`config.mk`:
```
export PLATFORM = asap7
export DESIGN_NAME = dram_cmd_scheduler
export DESIGN_NICKNAME = d
export VERILOG_FILES = /design/src/rtl/mem_sched_pkg.sv /design/src/rtl/address_parser.sv /design/src/rtl/bank_state_table.sv /design/src/rtl/dram_cmd_scheduler.sv
export SDC_FILE = /design/constraint.sdc
export NUM_CORES = 1
export LEC_CHECK = 0
export BUFFER_PORTS_ARGS = -buffer_cell BUFx2_ASAP7_75t_R
export CORE_AREA = 1 1 36.8 37
export CORNER = TC
export CTS_CLUSTER_SIZE = 25
export DETAILED_ROUTE_END_ITERATION = 16
export DIE_AREA = 0 0 37.8 38
export PLACE_DENSITY = 0.59
export SLEW_MARGIN = 20
export SYNTH_ARGS = -nofsm -noshare
export SYNTH_HDL_FRONTEND = slang
export SYNTH_SLANG_ARGS = --single-unit
export TNS_END_PERCENT = 100
```
`constraint.sdc`:
```
# times in ps, capacitances in fF
create_clock -name clk_in -period 455 [get_ports clk_in]
set_input_delay 45.5 -clock clk_in [delete_from_list [all_inputs] [get_ports clk_in]]
set_output_delay 45.5 -clock clk_in [all_outputs]
set_load 2 [all_outputs]
```
`src/rtl/mem_sched_pkg.sv`:
```
// Shared types for the DRAM command scheduler: command encoding, scheduler FSM states
// and the latched request record.
package mem_sched_pkg;

  localparam int REQ_ADDR_W = 64;
  localparam int LINE_WORDS = 8;
  localparam int WORD_W     = 64;

  typedef logic [LINE_WORDS-1:0][WORD_W-1:0] line_t;

  typedef enum logic [2:0] {
    CMD_READ      = 3'd0,
    CMD_WRITE     = 3'd1,
    CMD_ACTIVATE  = 3'd2,
    CMD_PRECHARGE = 3'd3
  } cmd_e;

  typedef enum logic [3:0] {
    S_IDLE,
    S_PRE,
    S_WAIT_PRE,
    S_ACT,
    S_WAIT_ACT,
    S_COL,
    S_GAP,
    S_CPRE,
    S_CWAIT
  } state_e;

  typedef struct packed {
    logic [REQ_ADDR_W-1:0] addr;
    logic                  write;
    line_t                 data;
  } req_t;

  // States in which a command strobe is presented to command_sender.
  function automatic logic is_strobe(input state_e s);
    return (s == S_PRE) || (s == S_ACT) || (s == S_COL) || (s == S_CPRE);
  endfunction

endpackage

```
`src/rtl/address_parser.sv`:
```
// Physical address split into DRAM coordinates; fields from low to high are
// line offset [2:0], column, bank, bank group, row.
module address_parser #(
  parameter int PADDR_BITS = 64,
  parameter int COL_BITS   = 4,
  parameter int BANK_BITS  = 2,
  parameter int GROUP_BITS = 1,
  parameter int ROW_BITS   = 8
) (
  input  logic [PADDR_BITS-1:0] addr,
  output logic [COL_BITS-1:0]   col,
  output logic [BANK_BITS-1:0]  bank,
  output logic [GROUP_BITS-1:0] group,
  output logic [ROW_BITS-1:0]   row
);

  localparam int COL_LSB   = 3;
  localparam int BANK_LSB  = COL_LSB + COL_BITS;
  localparam int GROUP_LSB = BANK_LSB + BANK_BITS;
  localparam int ROW_LSB   = GROUP_LSB + GROUP_BITS;
  localparam int ADDR_TOP  = ROW_LSB + ROW_BITS;

  assign col   = addr[BANK_LSB-1:COL_LSB];
  assign bank  = addr[GROUP_LSB-1:BANK_LSB];
  assign group = addr[ROW_LSB-1:GROUP_LSB];
  assign row   = addr[ADDR_TOP-1:ROW_LSB];

  // Offset and bits above the row do not select anything in the DRAM.
  logic unused_bits;
  assign unused_bits = ^{addr[COL_LSB-1:0], addr[PADDR_BITS-1:ADDR_TOP]};

endmodule

```
`src/rtl/bank_state_table.sv`:
```
// Per-bank open flag and open row. Combinational lookup, registered set/clear update.
module bank_state_table #(
  parameter int BANK_GROUPS     = 2,
  parameter int BANKS_PER_GROUP = 4,
  parameter int ROW_BITS        = 8,
  localparam int BG_W = $clog2(BANK_GROUPS),
  localparam int BA_W = $clog2(BANKS_PER_GROUP)
) (
  input  logic                clk,
  input  logic                rst_n,
  input  logic [BG_W-1:0]     lookup_bg,
  input  logic [BA_W-1:0]     lookup_ba,
  input  logic [ROW_BITS-1:0] lookup_row,
  output logic                hit,
  output logic                open,
  input  logic                set_en,
  input  logic                clr_en,
  input  logic [BG_W-1:0]     upd_bg,
  input  logic [BA_W-1:0]     upd_ba,
  input  logic [ROW_BITS-1:0] upd_row
);

  localparam int NB    = BANK_GROUPS * BANKS_PER_GROUP;
  localparam int IDX_W = $clog2(NB);

  logic [NB-1:0]       open_q;
  logic [ROW_BITS-1:0] row_q [NB];
  logic [IDX_W-1:0]    lk_idx;
  logic [IDX_W-1:0]    upd_idx;

  function automatic logic [IDX_W-1:0] bank_idx(input logic [BG_W-1:0] bg,
                                                input logic [BA_W-1:0] ba);
    return IDX_W'(int'(bg) * BANKS_PER_GROUP + int'(ba));
  endfunction

  assign lk_idx  = bank_idx(lookup_bg, lookup_ba);
  assign upd_idx = bank_idx(upd_bg, upd_ba);
  assign open    = open_q[lk_idx];
  assign hit     = open_q[lk_idx] && (row_q[lk_idx] == lookup_row);

  always_ff @(posedge clk or negedge rst_n) begin
    if (!rst_n) begin
      open_q <= '0;
      for (int i = 0; i < NB; i++) row_q[i] <= '0;
    end else if (set_en) begin
      open_q[upd_idx] <= 1'b1;
      row_q[upd_idx]  <= upd_row;
    end else if (clr_en) begin
      open_q[upd_idx] <= 1'b0;
    end
  end

endmodule

```
`src/rtl/dram_cmd_scheduler.sv`:
```
// One-request-at-a-time DDR command sequencer (PRECHARGE/ACTIVATE/READ/WRITE) feeding command_sender.
// Define DRAM_SCHED_CLOSED_PAGE_EN to precharge the bank after every access (closed-page policy).
module dram_cmd_scheduler
  import mem_sched_pkg::*;
#(
  parameter int CAS_LATENCY        = 22,
  parameter int ACTIVATION_LATENCY = 8,
  parameter int PRECHARGE_LATENCY  = 5,
  parameter int BANK_GROUPS        = 2,
  parameter int BANKS_PER_GROUP    = 4,
  parameter int ROW_BITS           = 8,
  parameter int COL_BITS           = 4,
  parameter int PADDR_BITS         = 64
) (
  input  logic                               clk_in,
  input  logic                               rst_N_in,
  input  logic                               req_valid_in,
  output logic                               req_ready_out,
  input  logic [PADDR_BITS-1:0]              req_addr_in,
  input  logic                               req_write_in,
  input  line_t                              req_data_in,
  output logic                               cmd_valid_out,
  output logic [2:0]                         cmd_out,
  output logic [$clog2(BANK_GROUPS)-1:0]     bank_group_out,
  output logic [$clog2(BANKS_PER_GROUP)-1:0] bank_out,
  output logic [ROW_BITS-1:0]                row_out,
  output logic [COL_BITS-1:0]                col_out,
  output line_t                              val_out,
  output logic                               row_hit_out
);

  localparam int BG_W      = $clog2(BANK_GROUPS);
  localparam int BA_W      = $clog2(BANKS_PER_GROUP);
  localparam int CNT_W     = $clog2(CAS_LATENCY + 9);
  localparam int READ_GAP  = CAS_LATENCY + 8;
  localparam int WRITE_GAP = 8;

`ifdef DRAM_SCHED_CLOSED_PAGE_EN
  localparam bit CLOSED_PAGE = 1'b1;
`else
  localparam bit CLOSED_PAGE = 1'b0;
`endif

  state_e              state_q, state_d, done_state;
  logic [CNT_W-1:0]    cnt_q, cnt_load;
  req_t                req_q;
  logic                idle, accept, strobe_d, cur_write, page_hit;
  logic [PADDR_BITS-1:0] parse_addr;
  logic [COL_BITS-1:0] dec_col;
  logic [BA_W-1:0]     dec_ba;
  logic [BG_W-1:0]     dec_bg;
  logic [ROW_BITS-1:0] dec_row;
  logic                lk_hit, lk_open, tbl_set, tbl_clr;
  cmd_e                cmd_q, cmd_d;
  logic                cmd_valid_q, row_hit_q;
  logic [BG_W-1:0]     bg_q;
  logic [BA_W-1:0]     ba_q;
  logic [ROW_BITS-1:0] row_q;
  logic [COL_BITS-1:0] col_q;

  function automatic logic [CNT_W-1:0] lat_load(input int lat);
    return CNT_W'(lat - 1);
  endfunction

  assign idle       = (state_q == S_IDLE);
  assign accept     = idle && req_valid_in;
  assign done_state = CLOSED_PAGE ? S_CPRE : S_IDLE;
  assign page_hit   = lk_hit && !CLOSED_PAGE;
  // While idle the incoming request is decoded for classification; afterwards the latched one.
  assign parse_addr = idle ? req_addr_in : PADDR_BITS'(req_q.addr);
  assign cur_write  = idle ? req_write_in : req_q.write;
  assign strobe_d   = is_strobe(state_d);

  address_parser #(
    .PADDR_BITS(PADDR_BITS),
    .COL_BITS  (COL_BITS),
    .BANK_BITS (BA_W),
    .GROUP_BITS(BG_W),
    .ROW_BITS  (ROW_BITS)
  ) u_address_parser (
    .addr (parse_addr),
    .col  (dec_col),
    .bank (dec_ba),
    .group(dec_bg),
    .row  (dec_row)
  );

  assign tbl_set = (state_q == S_ACT);
  assign tbl_clr = (state_q == S_PRE) || (state_q == S_CPRE);

  bank_state_table #(
    .BANK_GROUPS    (BANK_GROUPS),
    .BANKS_PER_GROUP(BANKS_PER_GROUP),
    .ROW_BITS       (ROW_BITS)
  ) u_bank_state_table (
    .clk       (clk_in),
    .rst_n     (rst_N_in),
    .lookup_bg (dec_bg),
    .lookup_ba (dec_ba),
    .lookup_row(dec_row),
    .hit       (lk_hit),
    .open      (lk_open),
    .set_en    (tbl_set),
    .clr_en    (tbl_clr),
    .upd_bg    (dec_bg),
    .upd_ba    (dec_ba),
    .upd_row   (dec_row)
  );

  always_ff @(posedge clk_in or negedge rst_N_in) begin
    if (!rst_N_in) state_q <= S_IDLE;
    else           state_q <= state_d;
  end

  // The counter is loaded on entry to a strobe state, so it already counts during the strobe cycle.
  always_comb begin
    state_d = state_q;
    unique case (state_q)
      S_IDLE: begin
        if (req_valid_in) begin
          if (page_hit)     state_d = S_COL;
          else if (lk_open) state_d = S_PRE;
          else              state_d = S_ACT;
        end
      end
      S_PRE:      state_d = (cnt_q == '0) ? S_ACT : S_WAIT_PRE;
      S_WAIT_PRE: if (cnt_q == '0) state_d = S_ACT;
      S_ACT:      state_d = (cnt_q == '0) ? S_COL : S_WAIT_ACT;
      S_WAIT_ACT: if (cnt_q == '0) state_d = S_COL;
      S_COL:      state_d = (cnt_q == '0) ? done_state : S_GAP;
      S_GAP:      if (cnt_q == '0) state_d = done_state;
      S_CPRE:     state_d = (cnt_q == '0) ? S_IDLE : S_CWAIT;
      S_CWAIT:    if (cnt_q == '0) state_d = S_IDLE;
      default:    state_d = S_IDLE;
    endcase
  end

  always_comb begin
    cmd_d    = CMD_READ;
    cnt_load = '0;
    unique case (state_d)
      S_PRE, S_CPRE: begin
        cmd_d    = CMD_PRECHARGE;
        cnt_load = lat_load(PRECHARGE_LATENCY);
      end
      S_ACT: begin
        cmd_d    = CMD_ACTIVATE;
        cnt_load = lat_load(ACTIVATION_LATENCY);
      end
      S_COL: begin
        cmd_d    = cur_write ? CMD_WRITE : CMD_READ;
        cnt_load = cur_write ? lat_load(WRITE_GAP) : lat_load(READ_GAP);
      end
      default: ;
    endcase
  end

  always_ff @(posedge clk_in or negedge rst_N_in) begin
    if (!rst_N_in) begin
      cnt_q       <= '0;
      cmd_valid_q <= 1'b0;
      row_hit_q   <= 1'b0;
      cmd_q       <= CMD_READ;
      bg_q        <= '0;
      ba_q        <= '0;
      row_q       <= '0;
      col_q       <= '0;
    end else begin
      cmd_valid_q <= strobe_d;
      row_hit_q   <= idle && (state_d == S_COL);
      if (strobe_d) begin
        cnt_q <= cnt_load;
        cmd_q <= cmd_d;
        bg_q  <= dec_bg;
        ba_q  <= dec_ba;
        row_q <= dec_row;
        col_q <= dec_col;
      end else if (cnt_q != '0) begin
        cnt_q <= cnt_q - 1'b1;
      end
    end
  end

  always_ff @(posedge clk_in or negedge rst_N_in) begin
    if (!rst_N_in) begin
      req_q <= '0;
    end else if (accept) begin
      req_q.addr  <= REQ_ADDR_W'(req_addr_in);
      req_q.write <= req_write_in;
      req_q.data  <= req_data_in;
    end
  end

  assign req_ready_out  = idle;
  assign cmd_valid_out  = cmd_valid_q;
  assign cmd_out        = cmd_q;
  assign bank_group_out = bg_q;
  assign bank_out       = ba_q;
  assign row_out        = row_q;
  assign col_out        = col_q;
  assign val_out        = req_q.data;
  assign row_hit_out    = row_hit_q;

endmodule

```
==> run metrics, run 1 <==
status=finished with violations; failing checks=negative setup slack; IO buf count=1062; total CTS buffers=37; reg2reg setup slack=-7 ps; Pre-antenna DRT Iters=4; most common cell after layout, fill and taps aside=BUFx2; Cell Rows=roughly 130; Final Skew=9.83 ps; routed length per placed instance=2.46 um; XOR/XNOR Fraction of Synth Area=less than 1%; IO Count=1113; Required @ worst endpoint=between 500 and 600 ps; nets=roughly 6.2k; synthesized area=around 450 sq um; area fraction in and, or, nand and nor cells after synthesis=14.8%; Tcrit/Tclk final=102%; area delta synth->final=38.2%; DR vias=40.0k; fmax=roughly 2200 MHz; post-synth cell types=52; Crit path top cell by count=BUFx6f; Core Area=~1300 sq um; Net Sw Power=around 3.4 mW; share of the synthesized area in the top cell type=between 50% and 60%; post-DR vias/cell=between 6 and 7; Synth async-reset ratio=100%; slowest stage delay, CP=about 75 ps; post-placement cell area=528 sq um; CP startpoint kind=register; cell family with most CP delay=compound AO/OA/AOI/OAI gates; First DRT Iteration DRCs=between 900 and 1k; Crit path arrival time=between 500 and 600 ps; routed wire length=~15000 um; Reg power frac=between 30% and 40%; P_leak=460 nW; Register-to-Register Path Depth=13; Post-DRT Antenna Nets=0; grt total ovfl=0; Sw Ratio=a little under two fifths; Max IR drop VDD=0.00508 V; Die Y=~38 um; Least-Margin Pin Slew=about 210 ps; Pint=around 5.6 mW; Design Area, Final=628 sq um; RR Endpoint=cnt_q[0]; Hold Fails Final Rpt=0; syn_area_per_cell=between 0.1 and 0.15 sq um; hpwl dp=10400 um; CTS tree=built; clock latency on the worst-skew pair=slightly below 100 ps; combinational share of power=roughly 53%; clk buf depth=3; WHS Path Cells=3; CP Buf/Inv Count=4; clk sink count=~630; most frequent cells in the layout=BUFx2 (2158), DFFASRHQNx1 (627), TIEHIx1 (627); Pins Over Slew Limit=0; die width=37.8 um; Worst setup EP type=register; largest family of logic cells by synthesized area=buffers and inverters; RSZ-0062 raised after global routing=yes; min cycle time layout=roughly 460 ps; gr usage total=roughly an eighth; PwrDens=14400 nW/um^2; Hold Path Sink=val_out[38]; clk slew on worst S/H paths=between 15 and 20 ps; cells after synthesis=~3.4k; first-pass GRT wire length=about 21000 um; total of max-cap violations=0; Final WS setup=-6.97 ps; RD Place Congestion=around 0.6; register area share after synthesis=between 50% and 60%; CP Cell Sequence=INVx6 > OR4x2 > BUFx6f > INVx13 > NAND2x2 > BUFx6f > AND3x1 > OA33x2 > OA211x2 > XOR2x2 > AND5x2 > AO21x2 > OA21x2; share of layout cells above drive strength 1=approximately 45%; Synth Register Bits=between 600 and 700; DRC viols=0; number of global-route vias before repair=roughly 34k; FF-to-FF Start=cmd_valid_out; Final Setup Violations=5; worst hold path type=input pin to register; slowest CP cell=DFFASRHQNx1; Compound-Gate Fraction of Synth Area=between 10% and 20%; worst hold start=req_valid_in; number of H-tree levels=2; post-synthesis adder-cell area fraction=less than 1%; Post-synth top flop=DFFASRHQNx1; CTS root buf=BUFx8; cell taking the most area after synthesis=DFFASRHQNx1; kind of critical path=register to register; largest net degree at the start of global routing=between 150 and 200; Yosys warning count=1; clock network power share=~14%; die area=between 1000 and 1500 sq um; largest cells by area after synthesis=DFFASRHQNx1 (52%), BUFx2 (12%), AO21x1 (11%); Slew headroom=roughly 33%; initial core utilization=a little over a third; diode count=0; worst-path maximum fanout=7; Final Power=about 9 mW
==> cells in the mapped netlist, types with 8 or more instances <==
| cell | instances |
|---|---|
| BUFx2 | 726 |
| DFFASRHQNx1 | 627 |
| AO21x1 | 569 |
| INVx1 | 560 |
| AND3x1 | 539 |
| NAND2x1 | 98 |
| OA21x2 | 91 |
| NOR2x1 | 31 |
| OR3x1 | 26 |
| AND2x2 | 23 |
| OA211x2 | 19 |
| AOI211x1 | 13 |
| BUFx6f | 9 |
| OAI21x1 | 8 |
==> repair_timing <==
item | in CTS | in global routing
endpoints found under the setup margin | 25 | 97
setup buffers | 2 | 3
hold buffers | 978 | 117
gates cloned | 0 | 7
hold endpoints to repair | 603 | 62
pin swaps | 5 | 11
==> sequential cells by signal, summed over array words and instances (netlist names) <==
register and count:
u_bank_state_table.row_q 64, u_bank_state_table.open_q 8, cmd_valid_out 1, bank_out 2, row_hit_out 1, bank_group_out 1, row_out 8, req_q 16
val_out 512, cnt_q 5, cmd_out 2, state_q 3, col_out 4
==> layer usage <==
| metal | GRT usage, % | wire length, um | vias up |
|---|---|---|---|
| M6 | 0 | 0 | 2 |
| M5 | 4.09 | 941 | 6 |
| M1 | - | - | 14200 |
| M3 | 22.7 | 6770 | 3479 |
| M4 | 5.27 | 2310 | 802 |
| M7 | 0 | 2 | - |
| M2 | 25.7 | 4710 | 21500 |
==> cells by family (layout without fill, tap and decap cells) <==
group                    count (synthesis)  count (layout)
adder cells (fa/ha/maj)                  1               1
XOR/XNOR                                 5               5
other                                    2             628
flip-flops                             627             627
buffers and inverters                 1301            2914
AO/OA/AOI/OAI                          732             732
AND/OR/NAND/NOR                        751             751
==> power groups by stage <==
stage,sequential (mW),combinational (mW),clock (mW)
floorplan,2.95,3.69,0
finish,2.96,4.80,1.27
detailed placement,3.00,4.41,0
global placement,2.99,4.40,0
CTS,2.96,4.63,1.28
global route,2.99,5.00,1.33
==> final cells by class <==
class | instances | area, sq um
clock inverter | 10 | 1.17
multi-input combinational | 1489 | 137
fill | 6522 | 656
tie | 628 | 27.5
timing repair inverter | 1 | 0.117
timing repair buffer | 2283 | 175
inverter | 564 | 24.9
sequential | 627 | 238
clock buffer | 56 | 14.3
tap | 333 | 9.71
==> worst max path at each step <==
stage	endpoint	cells past startpoint	slack, ps	from
6_report	cnt_q[0]	13	-7	cmd_valid_out
5_1_grt	cmd_out[1]	13	-15	cmd_valid_out
4_1_cts	cnt_q[0]	12	-5	cmd_valid_out
3_5_place_dp	cnt_q[0]	12	-27	cmd_valid_out
3_3_place_gp	cmd_out[0]	12	-27	cmd_valid_out
2_1_floorplan	cnt_q[1]	13	-16	state_q[2]
==> worst min-delay path, cell delays in order <==
cell,delay [ps]
BUFx8,29
AND3x1,24
AO21x1,17
==> stage by stage <==
stage / hold slack, ps / TNS (ps) / util [%] / instances / worst slack [ps]
3_3_place_gp: 56.5 / -154 / 41.1 / 4815 / -26.8
3_5_place_dp: 57.1 / -152 / 41.1 / 4815 / -26.6
4_1_cts: -25.7 / -24.5 / 47.9 / 5861 / -5.23
5_1_grt: 0.113 / -80.9 / 48.9 / 5991 / -14.9
6_report: 7.21 / -19.3 / 48.9 / 5991 / -6.97
2_1_floorplan: 24.3 / -61.6 / - / 4045 / -15.7
No activity file was read; power rests on OpenSTA's default activity.
==> run 2: changes to the inputs <==
--- a/config.mk
+++ b/config.mk
@@ -5,7 +5,7 @@
 export SDC_FILE = /design/constraint.sdc
 export NUM_CORES = 1
 export LEC_CHECK = 0
-export BUFFER_PORTS_ARGS = -buffer_cell BUFx2_ASAP7_75t_R
+export BUFFER_PORTS_ARGS = -buffer_cell BUFx3_ASAP7_75t_R
 export CORE_AREA = 1 1 36.8 37
 export CORNER = TC
 export CTS_CLUSTER_SIZE = 25
==> run 2 against run 1 <==
  * The run still ends with negative setup slack unresolved
  * Core utilization grew 1.3 points
  * Global-route usage grew 0.26 points
  * Flip-flop and latch count is the same
  * Hold slack lost 1.3 ps
  * Final area grew 2.6%
  * Via count grew 0.69%
  * Setup slack lost 9.0 ps
  * Clock power is essentially flat
  * Clock skew is essentially flat
  * Clock-buffer cell count grew 3
  * Non-clock buffer count grew 34
  * Critical path type unchanged
  * Largest power group unchanged
==> run metrics, run 2 (synthesis gave the netlist of run 1 again) <==
DRC viols=0 (unchanged); clk slew on worst S/H paths=16 ps (about the same); grt total ovfl=0 (unchanged); CP Cell Sequence=INVx6 > OR4x2 > INVx13 > BUFx6f > AND3x4 > NOR2x2 > OA33x2 > OA211x2 > XOR2x2 > AND5x1 > AO21x2 > BUFx6f > AOI221x1; Max IR drop VDD=0.00509 V (+0.27%); CTS tree=built; post-placement cell area=544 sq um (+3.1%); total of max-cap violations=0 (unchanged); number of H-tree levels=2 (unchanged); clock latency on the worst-skew pair=98 ps (about the same); clk buf depth=3 (unchanged); fmax=2120 MHz (-1.9%); Least-Margin Pin Slew=280 ps (+65.1 ps); nets=6245 (+0.55%); Pins Over Slew Limit=0 (unchanged); IO Count=1113 (unchanged); CTS root buf=BUFx8; routed wire length=14900 um (+1.4%); gr usage total=11.9% (+0.26 points); Final Setup Violations=6 (+1); most common cell after layout, fill and taps aside=BUFx3; CP startpoint kind=register; PwrDens=14400 nW/um^2 (+0.13%); Final Skew=9.87 ps (+0.0442 ps); Required @ worst endpoint=543 ps (+6 ps); Cell Rows=133 (unchanged); Fillers=6416 (-1.6%); Core Area=1280 sq um (unchanged); clk sink count=627 (unchanged); post-DR vias/cell=6.68 (+0.15%); max reg flops=512 (unchanged); Tcrit/Tclk final=104% (+2.0 points); hpwl dp=10700 um (+3.2%); min cycle time layout=471 ps (+9.01 ps); pre-CTS setup slack=-38.7 ps (-12.2 ps); Hold Fails Final Rpt=0 (unchanged); IO buf count=1062 (unchanged); share of layout cells above drive strength 1=44.9% (+0.31 points); failing checks=negative setup slack; Pre-antenna DRT Iters=5 (+1); largest net degree at the start of global routing=104 (-38%); initial core utilization=35.4% (unchanged); die area=1440 sq um (unchanged); RSZ-0062 raised after global routing=yes; Post-DRT Antenna Nets=0 (unchanged); placed insts=4835 (+0.42%); Crit path arrival time=559 ps (+15 ps); Slew headroom=12.6% (-20 points); Worst setup EP type=register; diode count=0 (unchanged); Final WS setup=-16.0 ps (-9.01 ps); Crit path top cell by count=BUFx6f; routed length per placed instance=2.48 um (+0.83%); total CTS buffers=38 (+2.7%); P_leak=498 nW (+8.2%); First DRT Iteration DRCs=1020 (+7.5%); number of global-route vias before repair=34.7k (+0.77%); area delta synth->final=41.8%; status=finished with violations; RD Place Congestion=0.606 (+1.8%); most frequent cells in the layout=BUFx3 (1149), BUFx2 (1123), DFFASRHQNx1 (627), TIEHIx1 (627), AO21x1 (568); slowest stage delay, CP=75 ps (about the same); Design Area, Final=644 sq um (+2.6%); worst hold path type=input pin to register; Die Y=38 um (unchanged); slowest CP cell=DFFASRHQNx1; kind of critical path=register to register; Setup TNS=-80.1 ps (-60.8 ps); first-pass GRT wire length=21300 um (+2.0%); die width=37.8 um (unchanged); Post-Layout Cell Count=6023 (+0.53%); worst-path maximum fanout=6 (-1); DR vias=40.3k (+0.69%)
==> run 2: cell types whose count changed in the layout (fill, tap and decap cells not counted), moves of 2 or more <==
cell     delta
BUFx16f     -4
BUFx12      +2
BUFx6f     +11
INVx3       -2
BUFx8       -5
BUFx24      -4
BUFx2    -1035
INVx5       -2
BUFx3    +1071
==> run 2: power breakdown <==
part | internal, mW | switching (mW) | total [mW] | leakage (nW)
logic | 2.49 | 2.54 | 5.03 | 367
clock network | 0.680 | 0.599 | 1.28 | 23.5
registers | 2.67 | 0.291 | 2.96 | 108
==> run 2: stage by stage <==
stage | utilization (%) | total power, mW | hold WS, ps
finish | 50.2 | 9.28 | 5.89
global route | 50.2 | 9.57 | 0.0839
CTS | 49.2 | 9.22 | -28.1
detailed placement | 42.4 | 7.73 | 56.9
global placement | 42.4 | 7.72 | 56.7
floorplan | - | 6.65 | 24.3
==> run 2: area by class of cell <==
| cell class | count | area, sq um | share of cell area (%) |
|---|---|---|---|
| Sequential cell | 627 | 238 | 36.9 |
| Timing Repair Buffer | 2317 | 191 | 29.7 |
| Multi-Input combinational cell | 1489 | 137 | 21.3 |
| Tie cell | 628 | 27.5 | 4.26 |
| Inverter | 564 | 24.9 | 3.87 |
| Clock buffer | 59 | 14.7 | 2.29 |
| Tap cell | 333 | 9.71 | 1.51 |
| Clock inverter | 6 | 1.08 | 0.167 |
==> run 2: timing repair <==
action,4_1_cts,5_1_grt
setup buffers,1,0
setup endpoints to repair,10,9
pin swaps,3,2
hold buffers,982,135
hold endpoints to repair,580,76
resized for setup,17,3
==> run 2: final timing paths <==
path | endpoint | from | cells after the start | slack [ps]
setup / recovery | cmd_out[0] | cmd_valid_out | 13 | -16
hold / removal | val_out[474] | req_data_in[474] | 4 | 6
setup reg to reg | cmd_out[0] | cmd_valid_out | 13 | -16
hold reg to reg | u_bank_state_table.open_q[7] | u_bank_state_table.open_q[7] | 1 | 56
max in group asynchronous | val_out[101] | rst_N_in | 4 | 341
min in group asynchronous | val_out[460] | rst_N_in | 4 | 10
==> run 2: worst max-delay path, delay by kind of cell (launching register included) <==
family / cells / cell delay, ps
simple gates: 4 / 148
compound gates: 4 / 126
flops: 1 / 75
buf+inv: 4 / 72
xor+xnor: 1 / 34
==> run 2: routing by layer <==
layer  GRT usage [%]  vias up  routed length [um]  share of wire [%]
M3              23.5     3403                6990                 47
M1                 -    14300                   -                  -
M6                 0        0                   5              0.033
M2              26.0    21800                4780                 32
M7                 0        -                   0                  0
M4              5.75      782                2310                 15
M5              3.61        8                 853                5.7
==> run 3: changes to the inputs <==
--- a/config.mk
+++ b/config.mk
@@ -11,6 +11,7 @@
 export CTS_CLUSTER_SIZE = 25
 export DETAILED_ROUTE_END_ITERATION = 16
 export DIE_AREA = 0 0 37.8 38
+export MAX_ROUTING_LAYER = M5
 export PLACE_DENSITY = 0.59
 export SLEW_MARGIN = 20
 export SYNTH_ARGS = -nofsm -noshare
==> run 3 against run 2 <==
  * The run still ends with negative setup slack unresolved
  * Clock skew rose by 0.26 ps
  * Sequential power barely moved
  * Wire length rose by 1.1%
  * Critical endpoint is now cnt_q[4]
==> run metrics, run 3 (synthesis gave the netlist of run 1 again) <==
status=finished with violations; failing checks=negative setup slack; IO buf count=1062 (unchanged); initial core utilization=35.4% (unchanged); M3 Wirelength=7050 um (+0.87%); kind of critical path=register to register; clk buf depth=3 (unchanged); area taken by flip-flops and latches=238 sq um (unchanged); CTS tree=built; routed length per placed instance=2.48 um (about the same); gr usage total=15.6% (+3.6 points); placed insts=4826 (-0.19%); Setup TNS=-91.6 ps (-11.5 ps); Slew headroom=27.9% (+15 points); CP startpoint kind=register; post-DR vias/cell=6.64 (-0.60%); worst-path maximum fanout=10 (+4); fmax=2130 MHz (+0.41%); Pins Over Slew Limit=0 (unchanged); Design Area, Final=649 sq um (+0.68%); clk sink count=627 (unchanged); worst hold path type=input pin to register; M4 usage=5.35% (-0.40 points); total CTS buffers=37 (-2.6%); Die Y=38 um (unchanged); hold_ws=4.55 ps (-1.33 ps); Max IR drop VDD=0.00551 V (+8.1%); Crit. Startpoint=cmd_valid_out; number of global-route vias before repair=34.7k (+0.043%); die width=37.8 um (unchanged); most common cell after layout, fill and taps aside=BUFx2; Cell Rows=133 (unchanged); pre-CTS setup slack=-25.4 ps (+13.3 ps); P_leak=506 nW (+1.6%); min cycle time layout=469 ps (-1.91 ps); Crit path arrival time=547 ps (-12 ps); Register-to-Register Path Depth=12 (-1); nets=6311 (+1.1%); Worst setup EP type=register; RR Endpoint=cnt_q[4]; M4 routed WL=2210 um (-4.4%); IO Count=1113 (unchanged); DRC viols=0 (unchanged); most frequent cells in the layout=BUFx2 (1198), BUFx3 (1147), DFFASRHQNx1 (627), TIEHIx1 (627), AO21x1 (568); number of H-tree levels=2 (unchanged); Post-Layout Cell Count=6090 (+1.1%); diode count=0 (unchanged); first-pass GRT wire length=21300 um (-0.10%); Final Power=9.28 mW (about the same); clk slew on worst S/H paths=17 ps (about the same); Least-Margin Pin Slew=231 ps (-49.1 ps); Required @ worst endpoint=533 ps (-10 ps); Pre-antenna DRT Iters=5 (unchanged); reg2reg setup slack=-14 ps (+2 ps); Final WS setup=-14.1 ps (+1.91 ps); Final Setup Violations=21 (+15); CTS root buf=BUFx8; Core Area=1280 sq um (unchanged); Tcrit/Tclk final=103% (-0.42 points); Fillers=6368 (-0.75%); post-layout util=50.5% (+0.34 points); Hold Fails Final Rpt=0 (unchanged); gr busiest metal=M2; M3 Track Usage GR=23.5% (+0.063 points); multi-input logic area=137 sq um (about the same); grt total ovfl=0 (unchanged); M2 WL=4850 um (+1.6%); First DRT Iteration DRCs=1112 (+9.0%); RD Place Congestion=0.673 (+11%); CP Capture Point=cnt_q[4]; clock latency on the worst-skew pair=100 ps (+2 ps); total of max-cap violations=0 (unchanged); hpwl dp=10700 um (-0.47%); routed wire length=15100 um (+1.1%); Post-DRT Antenna Nets=0 (unchanged); DR vias=40.5k (+0.50%); PwrDens=14300 nW/um^2 (-0.66%); share of layout cells above drive strength 1=45.5% (+0.64 points); M2 GRT Util=25.9% (-0.10 points); post-placement cell area=544 sq um (about the same); area delta synth->final=42.8%; RSZ-0062 raised after global routing=yes; largest net degree at the start of global routing=149 (+43%); max reg flops=512 (unchanged); FF-to-FF Start=cmd_valid_out; Final Skew=10.1 ps (+0.257 ps); die area=1440 sq um (unchanged)
run 3: changes by cell type in the layout (fill, tap and decap cells not counted), sizes merged:
cell / before / now
INV: 568 / 572
BUF: 2376 / 2439
run 3: layout make-up:
| class | count | share of cell area, % |
|---|---|---|
| clock buffers | 55 | 2.10 |
| clock inverters | 10 | 0.209 |
| inverters | 564 | 3.85 |
| multi-input cells | 1489 | 21.2 |
| flip-flops and latches | 627 | 36.7 |
| well taps | 333 | 1.50 |
| tie cells | 628 | 4.24 |
| repair buffers | 2384 | 30.3 |
run 3: power breakdown:
part           switching [mW]  total (mW)  internal [mW]
Combinational            2.56        5.09           2.52
Sequential              0.291        2.96           2.67
Clock                   0.598        1.23          0.632
run 3: how the worst min path moves through the flow:
stage,startpoint,endpoint,depth (start not counted)
6_report,req_data_in[473],val_out[473],4
5_1_grt,req_data_in[473],val_out[473],4
4_1_cts,req_data_in[212],val_out[212],3
3_5_place_dp,u_bank_state_table.open_q[3],u_bank_state_table.open_q[3],1
3_3_place_gp,u_bank_state_table.open_q[1],u_bank_state_table.open_q[1],1
2_1_floorplan,rst_N_in,bank_group_out,0
run 3: routing by layer:
| metal | share of wire [%] | vias to the layer above |
|---|---|---|
| M6 | 0 | 0 |
| M2 | 32 | 21800 |
| M5 | 6.5 | 0 |
| M3 | 47 | 3430 |
| M4 | 15 | 810 |
| M7 | 0 | - |
| M1 | - | 14400 |
run 3: worst max-delay path: stages (launching register included):
cell and delay [ps]:
DFFASRHQNx1 77, INVx6 13, OR4x2 33, INVx13 14, BUFx6f 23, OR3x2 44, AND2x4 29, OA33x2 35
OA211x2 38, XOR2x2 34, AND5x1 37, AO21x2 36, AO21x2 25
run 3: timing repair:
item	in CTS	in global routing
pin swaps	3	4
setup buffers	0	5
endpoints found under the hold margin	611	109
endpoints found under the setup margin	8	86
gates cloned	0	1
hold buffers	979	212
